### config.mk
export PLATFORM = ihp-sg13g2
export DESIGN_NAME = bram_port_arbiter_flat
export DESIGN_NICKNAME = d
export VERILOG_FILES = /design/src/rtl/bram_req_if.sv /design/src/rtl/bram_port_arbiter.sv /design/src/flat_wrapper.sv
export SDC_FILE = /design/constraint.sdc
export NUM_CORES = 1
export LEC_CHECK = 0
export ABC_AREA = 1
export BUFFER_PORTS_ARGS = -buffer_cell sg13g2_buf_2
export CAP_MARGIN = 20
export CORE_MARGIN = 30
export CORE_UTILIZATION = 35
export CTS_CLUSTER_DIAMETER = 30
export DETAILED_ROUTE_END_ITERATION = 7
export SLEW_MARGIN = 20
export SYNTH_ARGS = -nofsm -noshare
export SYNTH_HDL_FRONTEND = slang
export SYNTH_SLANG_ARGS = --single-unit
### constraint.sdc
create_clock -name clock -period 2.6 [get_ports clock]
set_clock_uncertainty 0.15 [all_clocks]
set_input_delay 0.26 -clock clock [delete_from_list [all_inputs] [get_ports clock]]
set_output_delay 0.26 -clock clock [all_outputs]
set_load 0.01 [all_outputs]
### src/rtl/bram_req_if.sv
// One requester's port into the shared block RAM.
// The requester drives the request and receives the read response back.
interface bram_req_if #(
  parameter int DATA_WIDTH    = 16,
  parameter int ADDRESS_WIDTH = 11
);
  logic                     valid;
  logic                     ready;
  logic                     wen;
  logic [ADDRESS_WIDTH-1:0] addr;
  logic [DATA_WIDTH-1:0]    wdata;
  logic                     rsp_valid;
  logic [DATA_WIDTH-1:0]    rsp_rdata;

  modport master (
    output valid, wen, addr, wdata,
    input  ready, rsp_valid, rsp_rdata
  );

  modport slave (
    input  valid, wen, addr, wdata,
    output ready, rsp_valid, rsp_rdata
  );
endinterface

### src/rtl/bram_port_arbiter.sv
// Shares one single-read/single-write block RAM between two requesters,
// with independent round-robin read and write arbitration and a memory clear.
//
// state | meaning
// IDLE  | serve requests; reads and writes arbitrated independently
// CLEAR | write zero to every address, one per cycle; requests stalled
module bram_port_arbiter #(
  parameter int DATA_WIDTH    = 16,
  parameter int ADDRESS_WIDTH = 11
) (
  input  logic                     clock,
  input  logic                     reset_n,
  input  logic                     clear_start,
  output logic                     clear_busy,
  bram_req_if.slave                req0,
  bram_req_if.slave                req1,
  output logic [ADDRESS_WIDTH-1:0] mem_raddr,
  input  logic [DATA_WIDTH-1:0]    mem_dout,
  output logic                     mem_wen,
  output logic [ADDRESS_WIDTH-1:0] mem_waddr,
  output logic [DATA_WIDTH-1:0]    mem_din
);

  typedef enum logic {IDLE, CLEAR} state_t;

  state_t                   state_q, state_d;
  logic [ADDRESS_WIDTH-1:0] clear_addr_q, clear_addr_d;
  logic                     rd_prio_q, wr_prio_q;
  logic [ADDRESS_WIDTH-1:0] raddr_q;
  logic [1:0]               rsp_pend_q;
  logic [1:0]               rd_cand, wr_cand;
  logic [1:0]               rd_gnt, wr_gnt;
  logic [1:0]               rd_sel, wr_sel;

  assign rd_cand = {req1.valid & ~req1.wen, req0.valid & ~req0.wen};
  assign wr_cand = {req1.valid &  req1.wen, req0.valid &  req0.wen};

  always_comb begin
    state_d      = state_q;
    clear_addr_d = clear_addr_q;
    rd_gnt       = '0;
    wr_gnt       = '0;
    unique case (state_q)
      IDLE: begin
        if (clear_start) state_d = CLEAR;
        rd_gnt[1] = rd_cand[1] & (~rd_cand[0] | rd_prio_q);
        rd_gnt[0] = rd_cand[0] & ~rd_gnt[1];
        wr_gnt[1] = wr_cand[1] & (~wr_cand[0] | wr_prio_q);
        wr_gnt[0] = wr_cand[0] & ~wr_gnt[1];
      end
      CLEAR: begin
        clear_addr_d = clear_addr_q + ADDRESS_WIDTH'(1);
        if (&clear_addr_q) state_d = IDLE;
      end
      default: state_d = IDLE;
    endcase
  end

  // Grants seen outside the block are held off while reset is asserted;
  // the raw grants only feed flops that are themselves held in reset.
  assign rd_sel = reset_n ? rd_gnt : 2'b00;
  assign wr_sel = reset_n ? wr_gnt : 2'b00;

  assign clear_busy = (state_q == CLEAR);
  assign req0.ready = rd_sel[0] | wr_sel[0];
  assign req1.ready = rd_sel[1] | wr_sel[1];

  assign mem_raddr = rd_sel[1] ? req1.addr :
                     rd_sel[0] ? req0.addr : raddr_q;
  assign mem_wen   = clear_busy | (|wr_sel);
  assign mem_waddr = clear_busy ? clear_addr_q :
                     wr_sel[1]  ? req1.addr    :
                     wr_sel[0]  ? req0.addr    : '0;
  assign mem_din   = wr_sel[1]  ? req1.wdata   :
                     wr_sel[0]  ? req0.wdata   : '0;

  assign req0.rsp_valid = rsp_pend_q[0];
  assign req1.rsp_valid = rsp_pend_q[1];
  assign req0.rsp_rdata = rsp_pend_q[0] ? mem_dout : '0;
  assign req1.rsp_rdata = rsp_pend_q[1] ? mem_dout : '0;

  always_ff @(posedge clock or negedge reset_n) begin
    if (!reset_n) begin
      state_q      <= IDLE;
      clear_addr_q <= '0;
      rd_prio_q    <= 1'b0;
      wr_prio_q    <= 1'b0;
      raddr_q      <= '0;
      rsp_pend_q   <= '0;
    end else begin
      state_q      <= state_d;
      clear_addr_q <= clear_addr_d;
      rsp_pend_q   <= rd_gnt;
      if (|rd_gnt) begin
        rd_prio_q <= rd_gnt[0];
        raddr_q   <= rd_gnt[1] ? req1.addr : req0.addr;
      end
      if (|wr_gnt) wr_prio_q <= wr_gnt[0];
    end
  end

endmodule

### src/flat_wrapper.sv
// flat-port wrapper written by rule: the top's interface ports become plain ports
module bram_port_arbiter_flat 
#(
  parameter int DATA_WIDTH    = 16,
  parameter int ADDRESS_WIDTH = 11
)
  (clock, reset_n, clear_start, clear_busy, mem_raddr, mem_dout, mem_wen, mem_waddr, mem_din, req0_valid, req0_wen, req0_addr, req0_wdata, req0_ready, req0_rsp_valid, req0_rsp_rdata, req1_valid, req1_wen, req1_addr, req1_wdata, req1_ready, req1_rsp_valid, req1_rsp_rdata);
  bram_req_if #(.DATA_WIDTH(DATA_WIDTH), .ADDRESS_WIDTH(ADDRESS_WIDTH)) req0_i ();
  bram_req_if #(.DATA_WIDTH(DATA_WIDTH), .ADDRESS_WIDTH(ADDRESS_WIDTH)) req1_i ();
  input  logic clock;
  input  logic reset_n;
  input  logic clear_start;
  output logic clear_busy;
  output logic [ADDRESS_WIDTH-1:0] mem_raddr;
  input  logic [DATA_WIDTH-1:0] mem_dout;
  output logic mem_wen;
  output logic [ADDRESS_WIDTH-1:0] mem_waddr;
  output logic [DATA_WIDTH-1:0] mem_din;
  input wire logic [$bits(req0_i.valid)-1:0] req0_valid;
  input wire logic [$bits(req0_i.wen)-1:0] req0_wen;
  input wire logic [$bits(req0_i.addr)-1:0] req0_addr;
  input wire logic [$bits(req0_i.wdata)-1:0] req0_wdata;
  output wire logic [$bits(req0_i.ready)-1:0] req0_ready;
  output wire logic [$bits(req0_i.rsp_valid)-1:0] req0_rsp_valid;
  output wire logic [$bits(req0_i.rsp_rdata)-1:0] req0_rsp_rdata;
  input wire logic [$bits(req1_i.valid)-1:0] req1_valid;
  input wire logic [$bits(req1_i.wen)-1:0] req1_wen;
  input wire logic [$bits(req1_i.addr)-1:0] req1_addr;
  input wire logic [$bits(req1_i.wdata)-1:0] req1_wdata;
  output wire logic [$bits(req1_i.ready)-1:0] req1_ready;
  output wire logic [$bits(req1_i.rsp_valid)-1:0] req1_rsp_valid;
  output wire logic [$bits(req1_i.rsp_rdata)-1:0] req1_rsp_rdata;
  assign req0_i.valid = req0_valid;
  assign req0_i.wen = req0_wen;
  assign req0_i.addr = req0_addr;
  assign req0_i.wdata = req0_wdata;
  assign req0_ready = req0_i.ready;
  assign req0_rsp_valid = req0_i.rsp_valid;
  assign req0_rsp_rdata = req0_i.rsp_rdata;
  assign req1_i.valid = req1_valid;
  assign req1_i.wen = req1_wen;
  assign req1_i.addr = req1_addr;
  assign req1_i.wdata = req1_wdata;
  assign req1_ready = req1_i.ready;
  assign req1_rsp_valid = req1_i.rsp_valid;
  assign req1_rsp_rdata = req1_i.rsp_rdata;
  bram_port_arbiter #(.DATA_WIDTH(DATA_WIDTH), .ADDRESS_WIDTH(ADDRESS_WIDTH)) u_core (.clock(clock), .reset_n(reset_n), .clear_start(clear_start), .clear_busy(clear_busy), .req0(req0_i), .req1(req1_i), .mem_raddr(mem_raddr), .mem_dout(mem_dout), .mem_wen(mem_wen), .mem_waddr(mem_waddr), .mem_din(mem_din));
endmodule
==> flow_summary.json, run 1 <==
{
  "crit_top_cell": "nand2_1",
  "critPathTopFamily": "simple AND/OR/NAND/NOR gates",
  "min-delay-start": "clear_start",
  "finalMaxSlewViolations": 0,
  "grt_pass1_wl_mm": 21.3,
  "slowest_delay_ps": 400,
  "seq_area_frac_synth_pct": 31.7,
  "drt-initial-drc-count": 173,
  "io_buffers": 152,
  "clk_path_buf_depth": 2,
  "drc": 0,
  "drtAntennaViolNets": 0,
  "num_vias": 2860,
  "worst-r2r-setup-slack_ps": 1000,
  "fp.dieW_um": 169,
  "cp.arrival_ps": 1530,
  "grt_usage_pct": 6.77,
  "utilization_pct": 49.4,
  "final_common_cell": "nand2_1",
  "post_cts_resized": 0,
  "start_util_pct": 36.3,
  "ir_drop_mv": 2.92,
  "dpl.hpwl_mm": 12.9,
  "tap_cells": 0,
  "rsz0062_at_grt": "no",
  "fin_crit_ps": 1940,
  "grt_pass1_vias": 2957,
  "cts_buffers": 5,
  "worstPathMaxFanout": 8,
  "syn_area_per_cell_um2": 10.5,
  "r2r_end": "u_core.raddr_q[8]",
  "area.growth.synth_to_final_pct": 36.0,
  "gp_congestion": 0.637,
  "finalCritPeriodShare_pct": 74.7,
  "synth_top_cell_area_share_pct": 31.7,
  "worst_setup_path_start_kind": "flip-flop",
  "overflow": 0,
  "hold_path_depth": 3,
  "synth_top_cell_by_area": "dfrbpq_1",
  "setup_violations": 0,
  "outcome": "complete, no violations",
  "critPathSlowestCell": "nand3_1",
  "hold_end": "u_core.clear_busy",
  "r2r_cells": 7,
  "p_leak_nw": 384,
  "core_area_mm2": 0.0115,
  "rows": 28,
  "relSlewSlack_pct": 83.9,
  "crit_buf_inv": 2,
  "wire_per_inst_um": 26.2,
  "cts.htree.levels": 2,
  "end_kind": "output port",
  "fin_setup_tns_ps": 0,
  "cts_tree": "done",
  "totalWireLength_mm": 14.7,
  "crit_required_ps": 2190,
  "synth_cell_types": 19,
  "final_layout_size_suffix_gt1_share_pct": 29.3,
  "clock-sinks": 27,
  "drv_fanout": 0,
  "fillers": 746,
  "viasPerCell": 5.08,
  "die_h_um": 169,
  "min_path_type": "input pin to flip-flop",
  "final_hold_viol_count": 0,
  "synthesis.area_mm2": 0.00417,
  "n_antenna_cell": 0,
  "fin_nets": 641,
  "p_per_area_mw_per_mm2": 209,
  "worstMarginPinSlew_ps": 404,
  "ys_seq_elements": 27,
  "synthTopCellsByArea": "dfrbpq_1 (32%), nand2_1 (29%), nand3_1 (8.3%)",
  "post-cts-setup-buffer-count": 0,
  "antenna_found_initial": 0,
  "insertion_delay_ps": 200,
  "dieArea_mm2": 0.0286,
  "hold_buffers": 0,
  "layout_common_cells": "nand2_1 (169), buf_2 (152), inv_1 (53)",
  "grt_max_degree": 9,
  "clk_pin_slew_ps": 60,
  "critPathLaunch": "u_core.clear_busy",
  "syn_nets": 473,
  "drv_cap": 0,
  "fmax_mhz": 515,
  "ys_warn_count": 1,
  "timing.rr.start": "u_core.clear_busy",
  "synth_cells": 396,
  "path_cells": "nor3_2 > nand3_1 > buf_1 > nand2b_1 > nand2_1 > nand2_1 > buf_2",
  "root_buffer": "buf_4",
  "io_pins": 153,
  "synth-main-ff-cell": "dfrbpq_1",
  "crit_type": "flip-flop to output port",
  "firstDrtPassIters": 4
}
## per-layer routing
layer	wire length, um	track usage [%]
Metal2	6440	14.0
Metal3	8190	13.1
Metal4	108	0
Metal5	0	0
## cell families (layout without fill, tap and decap cells)
group / after synthesis / after routing / synth area share (%)
buf+inv: 75 / 242 / 11.3
compound gates: 18 / 18 / 3.91
flops: 27 / 27 / 31.7
xor+xnor: 8 / 8 / 2.78
simple gates: 268 / 268 / 50.3
## through the flow
stage | cells | setup slack (ps) | hold WS [ps] | area, um^2 | power (W)
2_1_floorplan | 396 | 1280 | 117 | 4170 | 0.000864
3_3_place_gp | 557 | 834 | 131 | 5590 | 0.00102
3_5_place_dp | 557 | 813 | 134 | 5590 | 0.00103
4_1_cts | 563 | 683 | 86.7 | 5670 | 0.00119
5_1_grt | 563 | 513 | 81.7 | 5670 | 0.00124
6_report | 563 | 659 | 94.8 | 5670 | 0.00119
## flip-flops by register name (all words and copies together) (netlist names)
| signal | count |
|---|---|
| u_core.clear_addr_q | 11 |
| u_core.clear_busy | 1 |
| u_core.raddr_q | 11 |
| u_core.rd_prio_q | 1 |
| u_core.rsp_pend_q | 2 |
| u_core.wr_prio_q | 1 |
## worst max-delay path by stage
stage,endpoint,slack [ps],cells after the start
after floorplan,mem_raddr[8],1280,7
after global placement,mem_din[12],830,9
after detailed placement,mem_din[10],810,9
after CTS,mem_raddr[3],680,7
after global routing,mem_raddr[2],510,7
final,mem_raddr[5],660,7
## power by group
part	internal, W	total (W)	switching, W
sequential	0.000669	0.000712	0.0000437
combinational	0.000150	0.000307	0.000156
clock	0.0000725	0.000167	0.0000941
total	0.000891	0.00119	0.000294
## cell type report
cell class	count	area [um^2]	share of cell area, %
inverter	55	305	5.37
clock buffer	5	72.6	1.28
multi-input combinational	294	2380	41.9
sequential	27	1320	23.3
timing repair buffer	181	1590	28.0
clock inverter	1	5.44	0.0960
## synthesized netlist by cell type, types with 3 or more instances
master and number:
a21oi_1 18, buf_1 11, buf_2 8, dfrbpq_1 27, inv_1 52, inv_2 3
nand2_1 169, nand2b_1 12, nand3_1 38, nor2_1 31, nor2b_1 11, xnor2_1 4
xor2_1 4
## worst min-delay path, stage by stage
cell and delay (ps):
buf_2 50, nor2_1 30, a21oi_1 40
Power figures use the tool's default switching activity.
==> inputs of run 2 (changes only) <==
- clock period: 2.6 -> 1.8 ns (I/O delays scaled with it)
==> flow_summary.json, run 2 (synthesis results as in run 1) <==
{
  "multi_input_area_mm2": 0.00238,
  "worstMarginPinSlew_ps": 221,
  "grt_usage_pct": 6.69,
  "rows": 28,
  "crit_required_ps": 1470,
  "fin_nets": 647,
  "wire_per_inst_um": 25.7,
  "totalWireLength_mm": 14.6,
  "grt_pass1_vias": 2956,
  "outcome": "complete, no violations",
  "setup_violations": 0,
  "worstSetupEndpoint": "mem_raddr[4]",
  "r2r_cells": 8,
  "dieArea_mm2": 0.0286,
  "grt_max_degree": 9,
  "drv_fanout": 0,
  "ir_drop_mv": 3.81,
  "gp_congestion": 0.640,
  "cp.arrival_ps": 1300,
  "drtAntennaViolNets": 0,
  "overflow": 0,
  "layout_common_cells": "nand2_1 (169), buf_2 (158), inv_1 (53)",
  "r2r_end": "u_core.raddr_q[7]",
  "fin_crit_ps": 1630,
  "timing.rr.start": "u_core.rd_prio_q",
  "num_vias": 2875,
  "rsz0062_at_grt": "no",
  "cts.htree.levels": 2,
  "reg_top3": "u_core.clear_addr_q x11, u_core.raddr_q x11, u_core.rsp_pend_q x2",
  "final_hold_viol_count": 0,
  "tap_cells": 0,
  "root_buffer": "buf_4",
  "insertion_delay_ps": 200,
  "clk_path_buf_depth": 2,
  "min_path_type": "input pin to flip-flop",
  "viasPerCell": 5.05,
  "fillers": 746,
  "fp.dieW_um": 169,
  "final_common_cell": "nand2_1",
  "finalMaxSlewViolations": 0,
  "total_power_w": 0.00171,
  "firstDrtPassIters": 4,
  "grt_pass1_wl_mm": 21.0,
  "clock-sinks": 27,
  "final_layout_size_suffix_gt1_share_pct": 30.1,
  "area.growth.synth_to_final_pct": 37.5,
  "drv_cap": 0,
  "relSlewSlack_pct": 91.2,
  "die_h_um": 169,
  "drc": 0,
  "finalCritPeriodShare_pct": 90.6,
  "drt-initial-drc-count": 116,
  "end_kind": "output port",
  "cts_buffers": 5,
  "start_util_pct": 36.3,
  "io_pins": 153,
  "crit_type": "flip-flop to output port",
  "io_buffers": 152,
  "p_leak_nw": 382,
  "worst_setup_path_start_kind": "flip-flop",
  "fmax_mhz": 613,
  "critPathLaunch": "u_core.rd_prio_q",
  "clk_pin_slew_ps": 50,
  "cts_tree": "done",
  "seqCellArea_mm2": 0.00132,
  "worst-r2r-setup-slack_ps": 410,
  "worstPathMaxFanout": 8,
  "fin_setup_tns_ps": 0,
  "dpl.hpwl_mm": 12.8,
  "p_per_area_mw_per_mm2": 299,
  "antenna_found_initial": 0,
  "n_antenna_cell": 0,
  "core_area_mm2": 0.0115
}
## run 2: cell count changes in the layout (fill, tap and decap cells not counted), sizes merged
cell,before,now
dlygate4sd3,0,1
buf,186,191
## run 2: metal layers
metal   vias to the layer above  routed length (um)  GRT usage [%]
Metal1                     1553                   -              -
Metal2                     1285                6490           14.0
Metal3                       37                7980           12.8
Metal4                        0                 170              0
Metal5                        -                   0              0
## run 2: area by class of cell
| type | count | share of cell area, % |
|---|---|---|
| multi-input cells | 294 | 41.4 |
| repair buffers | 187 | 28.8 |
| flip-flops and latches | 27 | 23.1 |
| inverters | 55 | 5.31 |
| clock buffers | 5 | 1.27 |
| clock inverters | 1 | 0.0949 |
## run 2: repair_timing
action,CTS,global route
hold endpoints to repair,1,0
setup buffers,0,0
setup endpoints to repair,0,13
resized for setup,0,3
hold buffers,1,0
## run 2: per-stage QoR
step	hold slack, ps	cell area (um^2)	cells	util (%)	worst slack [ps]
final	18.2	5740	569	50.0	169
after global routing	7.29	5740	569	50.0	14.3
after CTS	13.0	5730	569	49.9	83.7
after detailed placement	136	5640	562	49.1	243
after global placement	130	5640	562	49.1	307
after floorplan	117	4170	396	-	612
## run 2: how the worst min path moves through the flow
stage	from	slack, ps	depth (start not counted)	to
floorplan	u_core.clear_addr_q[10]	120	1	u_core.clear_addr_q[10]
global placement	u_core.clear_addr_q[3]	130	1	u_core.clear_addr_q[3]
detailed placement	u_core.clear_addr_q[3]	140	1	u_core.clear_addr_q[3]
CTS	req1_addr[4]	10	3	u_core.raddr_q[4]
global route	req1_addr[8]	7	3	u_core.raddr_q[8]
finish	req1_addr[1]	20	3	u_core.raddr_q[1]
## run 2: report_power, final
group	internal (W)	total, W	switching [W]
logic	0.000218	0.000442	0.000223
clock network	0.000105	0.000243	0.000138
registers	0.000966	0.00103	0.0000625
total	0.00129	0.00171	0.000423
## run 2: worst max-delay path, cell delays in order (launching register included)
cell      delay (ps)
dfrbpq_1         180
inv_1             70
nand3_1          150
nand3_1           90
buf_2            150
buf_2            150
nand2_1           80
nand2_1           40
nand2_1           60
nand2_1           40
buf_2             90
==> inputs of run 3 (changes only) <==
- GPL_TIMING_DRIVEN: default -> 0
==> flow_summary.json, run 3 (synthesis results as in run 1) <==
{
  "cts.htree.levels": 2,
  "grt_pass1_vias": 3034,
  "metal2_usage_pct": 15.0,
  "grtUsagemetal4_pct": 0,
  "instances_no_fill": 579,
  "worstPathMaxFanout": 8,
  "end_kind": "output port",
  "relSlewSlack_pct": 90.9,
  "fin_crit_ps": 1650,
  "rows": 28,
  "multi_input_area_mm2": 0.00238,
  "fin_nets": 657,
  "wire_per_inst_um": 26.5,
  "dp.cells": 570,
  "overflow": 0,
  "use_metal3_pct": 13.2,
  "dpl_cell_area_mm2": 0.00571,
  "dpl.hpwl_mm": 13.4,
  "finalMaxSlewViolations": 0,
  "fmax_mhz": 606,
  "pre_cts_ws_ps": -297,
  "utilization_pct": 51.0,
  "clock-sinks": 27,
  "fillers": 732,
  "reg_top3": "u_core.clear_addr_q x11, u_core.raddr_q x11, u_core.rsp_pend_q x2",
  "outcome": "complete, no violations",
  "insertion_delay_ps": 200,
  "r2r_cells": 9,
  "stdcell_area_mm2": 0.00585,
  "clk_pin_slew_ps": 50,
  "crit_type": "flip-flop to output port",
  "worstMarginPinSlew_ps": 228,
  "dieArea_mm2": 0.0286,
  "viasPerCell": 5.11,
  "num_vias": 2958,
  "drt-initial-drc-count": 164,
  "final_common_cell": "nand2_1",
  "cts_buffers": 5,
  "start_util_pct": 36.3,
  "drv_cap": 0,
  "cts_tree": "done",
  "min_path_type": "input pin to flip-flop",
  "rsz0062_at_grt": "no",
  "grt_usage_pct": 7.00,
  "core_area_mm2": 0.0115,
  "seqCellArea_mm2": 0.00132,
  "io_pins": 153,
  "tap_cells": 0,
  "p_per_area_mw_per_mm2": 294,
  "final_layout_size_suffix_gt1_share_pct": 31.8,
  "grt_pass1_wl_mm": 22.0,
  "worst_setup_path_start_kind": "flip-flop",
  "grt_busiest_layer": "Metal2",
  "hold_buffers": 0,
  "hold_path_depth": 3,
  "final_hold_viol_count": 0,
  "area.growth.synth_to_final_pct": 40.3,
  "setup_violations": 0,
  "root_buffer": "buf_4",
  "gp_congestion": 0.641,
  "antenna_found_initial": 0,
  "io_buffers": 152,
  "grt_max_degree": 9,
  "p_leak_nw": 380,
  "ir_drop_mv": 6.14,
  "crit_required_ps": 1470,
  "cp.arrival_ps": 1320,
  "clk_path_buf_depth": 2,
  "finalCritPeriodShare_pct": 91.7,
  "layout_common_cells": "nand2_1 (169), buf_2 (168), inv_1 (53)",
  "firstDrtPassIters": 4,
  "worst_slack_ps": 150,
  "drtAntennaViolNets": 0,
  "fin_setup_tns_ps": 0,
  "drc": 0,
  "drv_fanout": 0,
  "die_h_um": 169,
  "n_antenna_cell": 0,
  "fp.dieW_um": 169,
  "totalWireLength_mm": 15.3
}
run 3: area by class of cell:
class / count / share of cell area (%)
sequential: 27 / 22.6
clock inverter: 1 / 0.0930
timing repair buffer: 177 / 27.3
inverter: 55 / 5.27
clock buffer: 5 / 1.24
buffer: 20 / 2.85
multi-input combinational: 294 / 40.6
run 3: metal layers:
layer   routed length (um)  vias to the layer above
Metal4                 423                        0
Metal1                   -                     1571
Metal3                8330                       58
Metal2                6590                     1329
Metal5                   0                        -
run 3: final timing paths:
check | start | to | slack [ps]
min | clear_start | u_core.clear_busy | 9
min in group asynchronous | reset_n | u_core.raddr_q[4] | 110
max | u_core.clear_busy | mem_raddr[8] | 150
max in group asynchronous | reset_n | u_core.clear_busy | 830
min reg2reg | u_core.clear_addr_q[7] | u_core.clear_addr_q[7] | 140
max reg2reg | u_core.clear_busy | u_core.raddr_q[5] | 370
run 3: per-stage QoR:
stage	hold WS, ps	total power [W]
final	8.65	0.00172
after global routing	3.66	0.00181
after CTS	2.12	0.00173
after detailed placement	131	0.00150
after global placement	132	0.00148
after floorplan	117	0.00125
run 3: what timing repair did:
| action | 4_1_cts | 5_1_grt |
|---|---|---|
| setup buffers | 0 | 4 |
| setup endpoints to repair | 36 | 27 |
| pin swaps | 0 | 1 |
| resized for setup | 4 | 10 |
run 3: worst max-delay path, cell delays in order, from the launching register on:
cell      delay, ps
dfrbpq_1        180
buf_4            90
inv_2            50
nand3_1         200
nor2_2          130
buf_2           120
buf_2           140
nand2_1          70
nand2_1          50
buf_2            90
run 3: where the power goes:
group | total (W) | internal, W | switching (W)
registers | 0.00103 | 0.000966 | 0.0000605
clock network | 0.000233 | 0.000105 | 0.000128
logic | 0.000458 | 0.000220 | 0.000237
